This run uses the IHP SG13G2 PDK with a modified .lib file. The gates' delay, capacitance and power values were changed, so the results differ from those of the original IHP SG13G2. The other PDK files (.lef, .gds, wire RC) are unchanged.

`config.mk`:
```
export PLATFORM = ihp-sg13g2
export DESIGN_NAME = sync_mod_counter
export DESIGN_NICKNAME = d
export VERILOG_FILES = /design/src/rtl/sync_mod_counter.sv
export SDC_FILE = /design/constraint.sdc
export NUM_CORES = 1
export LEC_CHECK = 0
export ABC_AREA = 1
export BUFFER_PORTS_ARGS = -buffer_cell sg13g2_buf_2
export CAP_MARGIN = 10
export CORE_AREA = 17 17 80 83
export DETAILED_ROUTE_END_ITERATION = 10
export DIE_AREA = 0 0 97 100
export GPL_TIMING_DRIVEN = 0
export LIB_FILES = /design/modified/sg13g2_stdcell_typ_1p20V_25C.lib
export PLACE_DENSITY = 0.41
export SYNTH_ARGS = -nofsm -noshare
export SYNTH_HDL_FRONTEND = slang
export SYNTH_SLANG_ARGS = --single-unit
```
`constraint.sdc`:
```
create_clock -name clock_counter -period 0.9 [get_ports clock_counter]
set_input_delay 0.18 -clock clock_counter [delete_from_list [all_inputs] [get_ports clock_counter]]
set_output_delay 0.18 -clock clock_counter [all_outputs]
set_load 0.02 [all_outputs]
```
`src/rtl/sync_mod_counter.sv`:
```
// sync_mod_counter: synchronous up/down modulo counter.
// clear > load > count > hold; tc is the combinational cascade carry.
module sync_mod_counter #(
  parameter int WIDTH    = 4,
  parameter int MODULUS  = 16,
  parameter bit SATURATE = 1'b0
) (
  input  logic             clock_counter,
  input  logic             reset_counter,
  input  logic             enable,
  input  logic             up_down,
  input  logic             clear,
  input  logic             load,
  input  logic [WIDTH-1:0] load_value,
  output logic [WIDTH-1:0] y,
  output logic [WIDTH-1:0] y_bar,
  output logic             tc,
  output logic             overflow
);

  localparam logic [WIDTH-1:0] TOP  = WIDTH'(MODULUS - 1);
  localparam logic [WIDTH:0]   MODX = (WIDTH+1)'(MODULUS);
  localparam logic [WIDTH-1:0] ONE  = WIDTH'(1);

  logic [WIDTH-1:0] y_q;
  logic [WIDTH-1:0] y_d;
  logic             ov_d;
  logic             at_top;
  logic             at_bot;
  logic             at_end;
  logic             over_load;

  assign at_top    = (y_q == TOP);
  assign at_bot    = (y_q == '0);
  assign at_end    = up_down ? at_top : at_bot;
  // one extra bit so MODULUS == 2**WIDTH is representable
  assign over_load = ({1'b0, load_value} >= MODX);

  always_comb begin
    y_d  = y_q;
    ov_d = 1'b0;
    if (clear) begin
      y_d = '0;
    end else if (load) begin
      y_d = over_load ? TOP : load_value;
    end else if (enable) begin
      ov_d = at_end;
      if (at_end) begin
        if (!SATURATE) begin
          y_d = up_down ? '0 : TOP;
        end
      end else begin
        y_d = up_down ? y_q + ONE : y_q - ONE;
      end
    end
  end

  always_ff @(posedge clock_counter or posedge reset_counter) begin
    if (reset_counter) begin
      y_q      <= '0;
      overflow <= 1'b0;
    end else begin
      y_q      <= y_d;
      overflow <= ov_d;
    end
  end

  assign y     = y_q;
  assign y_bar = ~y_q;
  assign tc    = enable & at_end;

endmodule

```
`ihp-sg13g2_excerpts/config.mk`:
```
# From ihp-sg13g2/config.mk (excerpt)
# A value set with ?= is a default, which the design's own settings replace.
export DONT_USE_CELLS += \
sg13g2_lgcp_1 \
sg13g2_sighold \
sg13g2_slgcp_1 \
sg13g2_dfrbp_2
export IO_PLACER_V ?= Metal2
export IO_PLACER_H ?= Metal3
export MIN_ROUTING_LAYER    ?= Metal2
export MAX_ROUTING_LAYER    ?= Metal5
```
`ihp-sg13g2_excerpts/tech.lef`:
```
# From ihp-sg13g2/lef/sg13g2_tech.lef (excerpt)
LAYER Metal2
  TYPE ROUTING ;
  DIRECTION VERTICAL ;
  PITCH 0.48 ;
  WIDTH 0.20 ;
END Metal2
LAYER Metal3
  TYPE ROUTING ;
  DIRECTION HORIZONTAL ;
  PITCH 0.42 ;
  WIDTH 0.20 ;
END Metal3
LAYER Metal4
  TYPE ROUTING ;
  DIRECTION VERTICAL ;
  PITCH 0.48 ;
  WIDTH 0.20 ;
END Metal4
LAYER Metal5
  TYPE ROUTING ;
  DIRECTION HORIZONTAL ;
  PITCH 0.42 ;
  WIDTH 0.20 ;
END Metal5
# From ihp-sg13g2/lef/sg13g2_stdcell.lef (excerpt)
SITE CoreSite
  CLASS CORE ;
  SIZE 0.48 BY 3.78 ;
END CoreSite
```
`ihp-sg13g2_excerpts/setRC.tcl`:
```
# From ihp-sg13g2/setRC.tcl (excerpt)
# kohm/um and pF/um, for estimates until the routed wires are extracted.
set_layer_rc -layer Metal2 -resistance 2.53519E-03 -capacitance 1.69121E-04
set_layer_rc -layer Metal3 -resistance 1.54329E-03 -capacitance 1.82832E-04
set_layer_rc -layer Metal4 -resistance 6.31424E-04 -capacitance 1.66454E-04
set_layer_rc -layer Metal5 -resistance 6.84051E-04 -capacitance 8.57431E-05
set_wire_rc -signal -resistance 2.07259E-03 -capacitance 1.73072E-04
set_wire_rc -clock -resistance 2.48603E-03 -capacitance 1.44812E-04
```
`ihp-sg13g2_excerpts/modified/cells.lib`:
```
/* modified .lib (not the original values) */
/* Excerpt of the modified library that the flow read. Cells: for some kinds of gate, the type with
   the most instances after synthesis of the first run. Some cells of the worst setup path after
   layout of the first run are included. Some of that path's arcs have their delay table, with only
   the index points near the path's slews and loads. Further tables are examples, with their first
   few index points only. Other cells, attributes and tables are omitted. */
/* /design/modified/sg13g2_stdcell_typ_1p20V_25C.lib (modified) */
library (sg13g2_stdcell_typ_1p20V_25C) {
  delay_model : table_lookup;
  capacitive_load_unit (1,pf);
  leakage_power_unit : "1pW";
  time_unit : "1ns";
  voltage_unit : "1V";
  input_threshold_pct_fall : 50;
  input_threshold_pct_rise : 50;
  nom_voltage : 1.2;
  output_threshold_pct_fall : 50;
  output_threshold_pct_rise : 50;
  slew_lower_threshold_pct_fall : 20;
  slew_lower_threshold_pct_rise : 20;
  slew_upper_threshold_pct_fall : 80;
  slew_upper_threshold_pct_rise : 80;
  power_lut_template (POWER_7x7ds1) {
    variable_1 : input_transition_time;
    variable_2 : total_output_net_capacitance;
  }
  lu_table_template (TIMING_DELAY_7x7ds1) {
    variable_1 : input_net_transition;
    variable_2 : total_output_net_capacitance;
  }
  power_lut_template (passive_POWER_7x1ds1) {
    variable_1 : input_transition_time;
  }
  cell (sg13g2_a21oi_2) {
    area : 14.5152;
    cell_leakage_power : 146.525;
    pin (Y) {
      direction : "output";
      function : "!((A1*A2)+B1)";
      timing () {
        related_pin : "A1";
        timing_sense : negative_unate;
        timing_type : combinational;
        cell_rise (TIMING_DELAY_7x7ds1) {
          index_1 ("0.0966, 0.174");
          index_2 ("0.001, 0.0468, 0.078");
          values ( \
            "0.0861413, 0.269943, 0.386349", \
            "0.102707, 0.304667, 0.422537" \
          );
        }
      }
    }
    pin (A1) {
      direction : "input";
      capacitance : 0.00453417;
    }
    pin (A2) {
      direction : "input";
      capacitance : 0.00474262;
    }
    pin (B1) {
      direction : "input";
      capacitance : 0.00439929;
    }
  }
  cell (sg13g2_and2_1) {
    area : 9.072;
    cell_leakage_power : 66.0528;
    pin (X) {
      direction : "output";
      function : "(A*B)";
      timing () {
        related_pin : "A";
        timing_sense : positive_unate;
        timing_type : combinational;
        cell_rise (TIMING_DELAY_7x7ds1) {
          index_1 ("0.0186, 0.0966, 0.174");
          index_2 ("0.001, 0.0234");
          values ( \
            "0.078894, 0.160748", \
            "0.1172, 0.200212", \
            "0.142337, 0.226332" \
          );
        }
      }
    }
    pin (A) {
      direction : "input";
      capacitance : 0.00223745;
    }
    pin (B) {
      direction : "input";
      capacitance : 0.00223179;
    }
  }
  cell (sg13g2_buf_8) {
    area : 23.5872;
    pin (X) {
      direction : "output";
      function : "A";
      timing () {
        related_pin : "A";
        timing_sense : positive_unate;
        timing_type : combinational;
        cell_rise (TIMING_DELAY_7x7ds1) {
          index_1 ("0.0186, 0.0966, 0.174");
          index_2 ("0.001, 0.1872");
          values ( \
            "0.0743076, 0.171186", \
            "0.124592, 0.223034", \
            "0.157307, 0.25836" \
          );
        }
      }
    }
    pin (A) {
      direction : "input";
      capacitance : 0.00779486;
    }
  }
  cell (sg13g2_dfrbpq_1) {
    area : 48.9888;
    cell_leakage_power : 214.417;
    pin (Q) {
      direction : "output";
      function : "IQ";
    }
    pin (CLK) {
      direction : "input";
      capacitance : 0.00199417;
      internal_power () {
        rise_power (passive_POWER_7x1ds1) {
          index_1 ("0.0186, 0.0966");
          values ( \
            "0.0164597, 0.0158841" \
          );
        }
      }
    }
    pin (D) {
      direction : "input";
      capacitance : 0.00102213;
    }
    pin (RESET_B) {
      direction : "input";
      capacitance : 0.0036624;
    }
    ff (IQ,IQN) {
      clear : "RESET_B'";
      clocked_on : "CLK";
      next_state : "D";
    }
  }
  cell (sg13g2_dfrbpq_2) {
    area : 50.8032;
    pin (Q) {
      direction : "output";
      function : "IQ";
      timing () {
        related_pin : "CLK";
        timing_sense : non_unate;
        timing_type : rising_edge;
        cell_rise (TIMING_DELAY_7x7ds1) {
          index_1 ("0.0186, 0.0966, 0.174");
          index_2 ("0.001, 0.0468");
          values ( \
            "0.221072, 0.315803", \
            "0.270637, 0.365356", \
            "0.304544, 0.399242" \
          );
        }
      }
    }
    pin (CLK) {
      direction : "input";
      capacitance : 0.00200092;
    }
    pin (D) {
      direction : "input";
      capacitance : 0.00102476;
    }
    pin (RESET_B) {
      direction : "input";
      capacitance : 0.00369412;
    }
    ff (IQ,IQN) {
      clear : "RESET_B'";
      clocked_on : "CLK";
      next_state : "D";
    }
  }
  cell (sg13g2_inv_1) {
    area : 5.4432;
    cell_leakage_power : 22.6812;
    pin (Y) {
      direction : "output";
      function : "!(A)";
    }
    pin (A) {
      direction : "input";
      capacitance : 0.0029248;
    }
  }
  cell (sg13g2_inv_4) {
    area : 10.8864;
    pin (Y) {
      direction : "output";
      function : "!(A)";
      timing () {
        related_pin : "A";
        timing_sense : negative_unate;
        timing_type : combinational;
        cell_fall (TIMING_DELAY_7x7ds1) {
          index_1 ("0.0186, 0.0966");
          index_2 ("0.001, 0.0936");
          values ( \
            "0.0302522, 0.134133", \
            "0.0594834, 0.218879" \
          );
        }
      }
    }
    pin (A) {
      direction : "input";
      capacitance : 0.0114455;
    }
  }
  cell (sg13g2_nand2_1) {
    area : 7.2576;
    cell_leakage_power : 57.6844;
    pin (Y) {
      direction : "output";
      function : "!(A*B)";
      internal_power () {
        related_pin : "B";
        rise_power (POWER_7x7ds1) {
          index_1 ("0.0186, 0.0966");
          index_2 ("0.001, 0.0234");
          values ( \
            "0.00257032, 0.00276473", \
            "0.00236931, 0.00258536" \
          );
        }
      }
    }
    pin (A) {
      direction : "input";
      capacitance : 0.00210673;
    }
    pin (B) {
      direction : "input";
      capacitance : 0.00217403;
    }
  }
  cell (sg13g2_nand3_1) {
    area : 9.072;
    pin (Y) {
      direction : "output";
      function : "!(A*B*C)";
      timing () {
        related_pin : "B";
        timing_sense : negative_unate;
        timing_type : combinational;
        cell_fall (TIMING_DELAY_7x7ds1) {
          index_1 ("0.0186, 0.0966");
          index_2 ("0.001, 0.0234");
          values ( \
            "0.0650441, 0.230144", \
            "0.0967471, 0.272139" \
          );
        }
      }
    }
    pin (A) {
      direction : "input";
      capacitance : 0.00210223;
    }
    pin (B) {
      direction : "input";
      capacitance : 0.00219693;
    }
    pin (C) {
      direction : "input";
      capacitance : 0.00217479;
    }
  }
  cell (sg13g2_nor2_1) {
    area : 7.2576;
    cell_leakage_power : 56.388;
    pin (Y) {
      direction : "output";
      function : "!(A+B)";
    }
    pin (A) {
      direction : "input";
      capacitance : 0.0026758;
    }
    pin (B) {
      direction : "input";
      capacitance : 0.00256877;
    }
  }
  cell (sg13g2_nor3_2) {
    area : 16.3296;
    pin (Y) {
      direction : "output";
      function : "!(A+B+C)";
      timing () {
        related_pin : "B";
        timing_sense : negative_unate;
        timing_type : combinational;
        cell_rise (TIMING_DELAY_7x7ds1) {
          index_1 ("0.0186, 0.0966, 0.174");
          index_2 ("0.001, 0.0468");
          values ( \
            "0.0938114, 0.390623", \
            "0.129403, 0.432808", \
            "0.150517, 0.470779" \
          );
        }
      }
    }
    pin (A) {
      direction : "input";
      capacitance : 0.00506853;
    }
    pin (B) {
      direction : "input";
      capacitance : 0.00506158;
    }
    pin (C) {
      direction : "input";
      capacitance : 0.00490323;
    }
  }
  cell (sg13g2_o21ai_1) {
    area : 9.072;
    cell_leakage_power : 50.656;
    pin (Y) {
      direction : "output";
      function : "!((A1+A2)*B1)";
      timing () {
        related_pin : "A1";
        timing_sense : negative_unate;
        timing_type : combinational;
        cell_rise (TIMING_DELAY_7x7ds1) {
          index_1 ("0.0186, 0.0966");
          index_2 ("0.001, 0.0234");
          values ( \
            "0.108952, 0.364512", \
            "0.155418, 0.417332" \
          );
        }
      }
      internal_power () {
        related_pin : "B1";
        rise_power (POWER_7x7ds1) {
          index_1 ("0.0186, 0.0966");
          index_2 ("0.001, 0.0234");
          values ( \
            "0.00200232, 0.00260952", \
            "0.00182099, 0.00233046" \
          );
        }
      }
    }
    pin (A1) {
      direction : "input";
      capacitance : 0.00273096;
    }
    pin (A2) {
      direction : "input";
      capacitance : 0.00270589;
    }
    pin (B1) {
      direction : "input";
      capacitance : 0.0025998;
    }
  }
  cell (sg13g2_xnor2_1) {
    area : 14.5152;
    cell_leakage_power : 111.017;
    pin (Y) {
      direction : "output";
      function : "!(A^B)";
      timing () {
        related_pin : "A";
        timing_sense : non_unate;
        timing_type : combinational;
        cell_rise (TIMING_DELAY_7x7ds1) {
          index_1 ("0.0186, 0.0966");
          index_2 ("0.001, 0.0234");
          values ( \
            "0.069083, 0.236747", \
            "0.104061, 0.2776" \
          );
        }
      }
    }
    pin (A) {
      direction : "input";
      capacitance : 0.00517205;
    }
    pin (B) {
      direction : "input";
      capacitance : 0.00468125;
    }
  }
}
```
# results with the modified .lib
# --- Use of the excerpt's cells after synthesis of the first run ---
synth_cell_usage:
  columns: ["cell", "count", "total_area_um2"]
  rows:
  - ["nand2_1", 9, 65.3]
  - ["inv_1", 8, 43.5]
  - ["nand3_1", 6, 54.4]
  - ["dfrbpq_1", 5, 244.9]
  - ["o21ai_1", 5, 45.4]
  - ["nor2_1", 4, 29.0]
  - ["xnor2_1", 3, 43.5]
  - ["a21oi_2", 2, 29.0]
  - ["nor3_2", 1, 16.3]
  - ["and2_1", 1, 9.1]
  - ["types not in the excerpt (7)", 13, 117.9]
  - ["total", 57, 698.5]

# --- Slew, load and delay along the final worst setup path of the first run ---
# Loads are pin plus wire capacitance. Wire resistance can move a delay away from a plain table lookup.
layout_path_start:
  path_type: "register to output"
  launch_clock_arrival_ns: 0.1903
layout_arcs:
  columns: ["cell", "pins", "edge_in_out", "input_wire_delay_ns", "in_slew_ns", "fanout", "load_cap_pF", "arc_delay_ns", "t_out_ns"]
  rows:
  - ["dfrbpq_2", "CLK->Q", "rise->rise", 0.0000, 0.0408, 2, 0.0165, 0.2671, 0.4574]
  - ["inv_4", "A->Y", "rise->fall", 0.0002, 0.0611, 3, 0.0204, 0.0742, 0.5318]
  - ["nor3_2", "B->Y", "fall->rise", 0.0002, 0.0517, 1, 0.0036, 0.1257, 0.6577]
  - ["nand3_1", "B->Y", "rise->fall", 0.0000, 0.0906, 1, 0.0076, 0.1462, 0.8039]
  - ["a21oi_2", "A1->Y", "fall->rise", 0.0001, 0.1094, 2, 0.0123, 0.1349, 0.9389]
  - ["buf_8", "A->X", "rise->rise", 0.0002, 0.1104, 1, 0.0217, 0.1414, 1.0804]
layout_path_end:
  arrival_time_ns: 1.0807
  t_required_ns: 0.7200
  path_slack_ns: -0.3607

# results with the modified .lib
==> out/qor.yml, run 1 <==
power_and_ir_drop:
  power_uw: 1060
  peakVddDrop_uv: 8110
  p_leak_uw: 0.0705
  powerDensity_nw_per_um2: 859
floorplanning:
  fp.dieH_um: 100
  tap_cells: 0
  num_rows: 16
  io_pins: 20
  die_w_um: 97
  die_area_um2: 9700
  initial_core_util_pct: 18.5
  core_area_um2: 3770
finish:
  synthToLayoutAreaGrowth_pct: 76.6
  fillers: 265
  layout_common_cells: "15 x buf_2, 13 x buf_8, 9 x nand2_1"
  fin_nets: 104
  multi_input_area_um2: 399
  final_common_cell: "buf_2"
  postLayoutCoreUtil_pct: 32.7
  drive_above_1_share_pct: 46.2
  antennaDiodeCount: 0
  postLayoutCellArea_um2: 1230
  regArea_um2: 252
setup_path:
  cp_max_fo: 3
  worstSetupPathType: "flip-flop to output pin"
  cp.arrival_ps: 1080
  end_kind: "output pin"
  required_ps: 720
  cp-start-kind: "flip-flop"
drt:
  detail-route-antenna-nets: 0
  drt_wl_total_um: 1940
  drc_errors: 0
  wl_per_cell_um: 20.9
  vias: 455
  dr.pass1.iters: 4
  wl_metal2_um: 1020
  wl_metal4_um: 2
  drt_iter0_drc: 16
  highest_layer: "Metal4"
  wl_metal3_um: 921
  via_per_inst: 4.89
synth:
  synth.distinct_cells: 17
  yosys.area.top_type: "dfrbpq_1"
  synth.area.top_cells: "dfrbpq_1 35%, nand2_1 9.4%, nand3_1 7.8%"
  synth.avg_cell_area_um2: 12.3
  syn_area_um2: 699
  synth_warnings: 1
  syn_nets: 67
  ys_seq_area_share_pct: 35.1
  synth_cells: 57
  synth_top_area_share_pct: 35.1
  ys_ff_latch: 5
timing:
  rsz0062_at_grt: "true"
  drv_fanout: 0
  tightestPinTransition_ps: 201
  worst_slack_ps: -361
  relSlewSlack_pct: 92.0
  finalCriticalPeriod_ps: 1260
  finalSetupViolations: 13
  max_freq_mhz: 793
  finalHoldViolCount: 0
  final_max_slew_viol_count: 0
  hold-worst-slack_ps: 275
  finalCritPeriodShare_pct: 140
  skew_ps: 2.32
cts:
  cts_tree: "built"
  cts.sinks: 5
  cts.clk_slew.worst_paths_ps: 40
  postCtsHoldBufs: 0
  htree_levels: 1
  clockBufferDepth: 2
  clock_latency_ps: 190
  cts_buffers: 3
  cts_root_buf: "buf_2"
global_route:
  grt-ovfl-total: 0
  grt_pass1_wl_um: 3050
  grt_max_degree: 8
  grtUsageTotal_pct: 3.06
  antenna_found_initial: 0
  grt_pass1_vias: 498
place:
  hpwl_um: 1420
  gp_congestion: 0.488
  dp_slack_ps: -263
  io_buffers: 19
  dpl_cell_area_um2: 896
status:
  failed_checks: "setup timing"
  outcome: "finished, violations left"
flow_run:
  drv_cap: 0
worst_hold_path:
  hold_class: "input port to flip-flop"
-- layer usage --
| layer | GRT usage, % | vias to the layer above |
|---|---|---|
| Metal5 | 0 | - |
| Metal4 | 0 | 0 |
| Metal3 | 5.24 | 2 |
| Metal2 | 7.30 | 196 |
| Metal1 | - | 257 |
-- path summary, 6_finish.rpt --
check                      cells after the start  slack (ps)  endpoint          start
hold / removal                                 3         280  overflow          clear
setup reg to reg                               8        -310      y[3]           y[1]
max in group asynchronous                      2         430      y[0]  reset_counter
setup / recovery                               5        -360        tc           y[0]
min in group asynchronous                      2         440      y[2]  reset_counter
hold reg to reg                                3         550      y[2]           y[2]
-- report_power, final --
| part | internal (uW) | switching, uW | total [uW] |
|---|---|---|---|
| clock network | 126 | 48.6 | 175 |
| logic | 267 | 115 | 382 |
| registers | 489 | 15.2 | 504 |
-- area by class of cell --
class	count	share of cell area, %
Clock buffer	4	2.79
Inverter	11	6.62
Multi-Input combinational cell	41	32.4
Sequential cell	5	20.4
Timing Repair Buffer	32	37.8
-- critical path, cell delays in order (launching register included) --
cell      delay (ps)
dfrbpq_2         270
inv_4             70
nor3_2           130
nand3_1          150
a21oi_2          130
buf_8            140
-- flip-flops by register name (all words and copies together), names as in the netlist --
name,count
overflow,1
y,4
-- timing repair --
action | 4_1_cts | 5_1_grt
pin swaps | 5 | 2
setup buffers | 11 | 3
setup endpoints to repair | 9 | 14
resized for setup | 9 | 13
-- Yosys cell counts --
| cell | n |
|---|---|
| o21ai_1 | 5 |
| nand3_1 | 6 |
| nand2_1 | 9 |
| inv_2 | 3 |
| nand4_1 | 1 |
| nor3_2 | 1 |
| xnor2_1 | 3 |
| nor2_1 | 4 |
| a21oi_1 | 1 |
| and2_1 | 1 |
| dfrbpq_1 | 5 |
| nand2_2 | 1 |
| inv_1 | 8 |
| nor3_1 | 1 |
| nor2_2 | 1 |
| nand2b_1 | 5 |
| a21oi_2 | 2 |
-- through the flow --
stage | cells | setup TNS (ps)
4_1_cts | 91 | -1940
6_report | 93 | -1950
3_5_place_dp | 76 | -1190
3_3_place_gp | 76 | -1210
5_1_grt | 93 | -3140
2_1_floorplan | 57 | -652
-- cell families (layout without fill, tap and decap cells) --
logic type      Yosys count  after routing  synth area share [%]
compound gates            8              8                  11.9
xor+xnor                  3              3                  6.23
buf+inv                  11             47                  9.35
flops                     5              5                  35.1
simple gates             30             30                  37.4
(Power assumes the default switching activity.)
==> run 2, diff against run 1 <==
ABC_AREA = default   (was 1)
PLACE_DENSITY = 0.38   (was 0.41)
# results with the modified .lib
==> out/qor.yml, run 2 <==
timing:
  rsz0062_at_grt: "true"
  final_max_slew_viol_count: 0
  tightestPinTransition_ps: 214
  finalCriticalPeriod_ps: 1220
  finalHoldViolCount: 0
  drv_fanout: 0
  skew_ps: 1.79
  max_freq_mhz: 818
  relSlewSlack_pct: 91.5
  hold-worst-slack_ps: 172
  worst_slack_ps: -322
  finalCritPeriodShare_pct: 136
  finalSetupViolations: 10
global_route:
  grtUsageTotal_pct: 2.27
  grt_pass1_vias: 332
  grt-ovfl-total: 0
  antenna_found_initial: 0
  grt_max_degree: 8
  grt_pass1_wl_um: 2150
drt:
  drc_errors: 0
  drt_iter0_drc: 29
  via_per_inst: 4.82
  wl_per_cell_um: 21.9
  detail-route-antenna-nets: 0
  vias: 318
  wl_metal4_um: 3
  wl_metal3_um: 692
  dr.pass1.iters: 4
  drt_wl_total_um: 1440
  wl_metal2_um: 747
place:
  dp_slack_ps: -218
  gp_congestion: 0.470
  hpwl_um: 1140
  io_buffers: 19
  dpl_cell_area_um2: 757
synth:
  syn_area_um2: 581
  synth_top_area_share_pct: 42.2
  synth_warnings: 1
  post-synth-top-count-cell: "inv_1"
  yosys.area.top_type: "dfrbpq_1"
  synth.area.top_cells: "dfrbpq_1 42%, xnor2_1 7.5%, o21ai_1 6.3%"
  synth.distinct_cells: 18
  synth.avg_cell_area_um2: 15.7
  syn_nets: 47
  ys_seq_area_share_pct: 42.2
  ys_top_cells_by_count: "6 x inv_1, 5 x dfrbpq_1, 4 x o21ai_1"
  ys_ff_latch: 5
  ys.flop_type: "dfrbpq_1"
  synth_cells: 37
floorplanning:
  num_rows: 16
  die_area_um2: 9700
  io_pins: 20
  core_area_um2: 3770
  die_w_um: 97
  initial_core_util_pct: 15.4
  fp.dieH_um: 100
  tap_cells: 0
status:
  failed_checks: "setup timing"
  outcome: "finished, violations left"
worst_hold_path:
  holdPathStages: 2
  hold_class: "input port to flip-flop"
power_and_ir_drop:
  powerDensity_nw_per_um2: 918
  peakVddDrop_uv: 3660
  power_uw: 855
  p_leak_uw: 0.0747
cts:
  cts.sinks: 5
  clockBufferDepth: 2
  cts_root_buf: "buf_2"
  cts.clk_slew.worst_paths_ps: 40
  clock_latency_ps: 180
  cts_buffers: 3
  htree_levels: 1
  cts_tree: "built"
  postCtsHoldBufs: 0
finish:
  largest_reg_flops: 4
  final_common_cell: "buf_2"
  postLayoutCellArea_um2: 931
  drive_above_1_share_pct: 54.5
  antennaDiodeCount: 0
  postLayoutCoreUtil_pct: 24.7
  layout_common_cells: "20 x buf_2, 5 x buf_8"
  fin_nets: 77
  synthToLayoutAreaGrowth_pct: 60.3
setup_path:
  cp_max_fo: 3
  cp-start-kind: "flip-flop"
  cp.arrival_ps: 1040
  end_kind: "output pin"
  r2r_cells: 5
  worstSetupPathType: "flip-flop to output pin"
  required_ps: 720
flow_run:
  drv_cap: 0
[run 2: cell count changes after synthesis, sizes merged, moves of 2 or more]
cell	before	now
nand3	6	2
nand2b	5	0
nor2	5	0
and3	0	2
nand2	10	3
inv	11	7
[run 2: per-layer routing]
layer / vias to the layer above / GRT usage [%] / share of wire [%]
Metal1: 189 / - / -
Metal2: 127 / 4.95 / 52
Metal3: 2 / 4.22 / 48
Metal4: 0 / 0 / 0.21
Metal5: - / 0 / 0
[run 2: path summary, 6_finish.rpt]
path	from	end	slack, ps
min in group asynchronous	reset_counter	y[3]	440
max reg2reg	y[0]	y[1]	-280
min	clear	y[0]	170
max in group asynchronous	reset_counter	y[1]	430
max	y[0]	tc	-320
min reg2reg	y[3]	y[3]	560
[run 2: critical path: stages (launching register included)]
cell and delay (ps):
dfrbpq_2 260, nor4_2 220, mux2_1 140, and2_2 130, buf_8 110
[run 2: metrics by stage]
stage          cells  TNS, ps
2_1_floorplan     37     -741
3_3_place_gp      56     -907
3_5_place_dp      56     -913
4_1_cts           66    -1620
5_1_grt           66    -2420
6_report          66    -1600
[run 2: cells by family (layout without fill, tap and decap cells)]
family	count (synthesis)	in the layout	share of synthesized area (%)
and+or+nand+nor	13	13	25.3
AOI/OAI and AO/OA	7	7	11.9
buffers and inverters	7	36	7.50
DFF	5	5	42.2
xor gates and xnor gates	4	4	10.0
muxes	1	1	3.13
[run 2: repair_timing]
action / 4_1_cts / 5_1_grt
gates resized for setup: 4 / 9
pin swaps: 2 / 2
setup endpoints to repair: 8 / 13
setup buffers: 6 / 0
hold endpoints to repair: 0 / 0
gates cloned: 0 / 0
[run 2: final cells by class]
cell class,instances,area [um2]
inverters,7,50.8
flip-flops and latches,5,252
multi-input cells,25,299
clock buffers,4,34.5
fillers,272,2840
repair buffers,25,294
[run 2: power breakdown]
group          switching (uW)  total [uW]  internal [uW]
Clock                    44.6         170            126
Combinational            69.1         197            128
Sequential               7.80         487            479
Total                     121         855            733
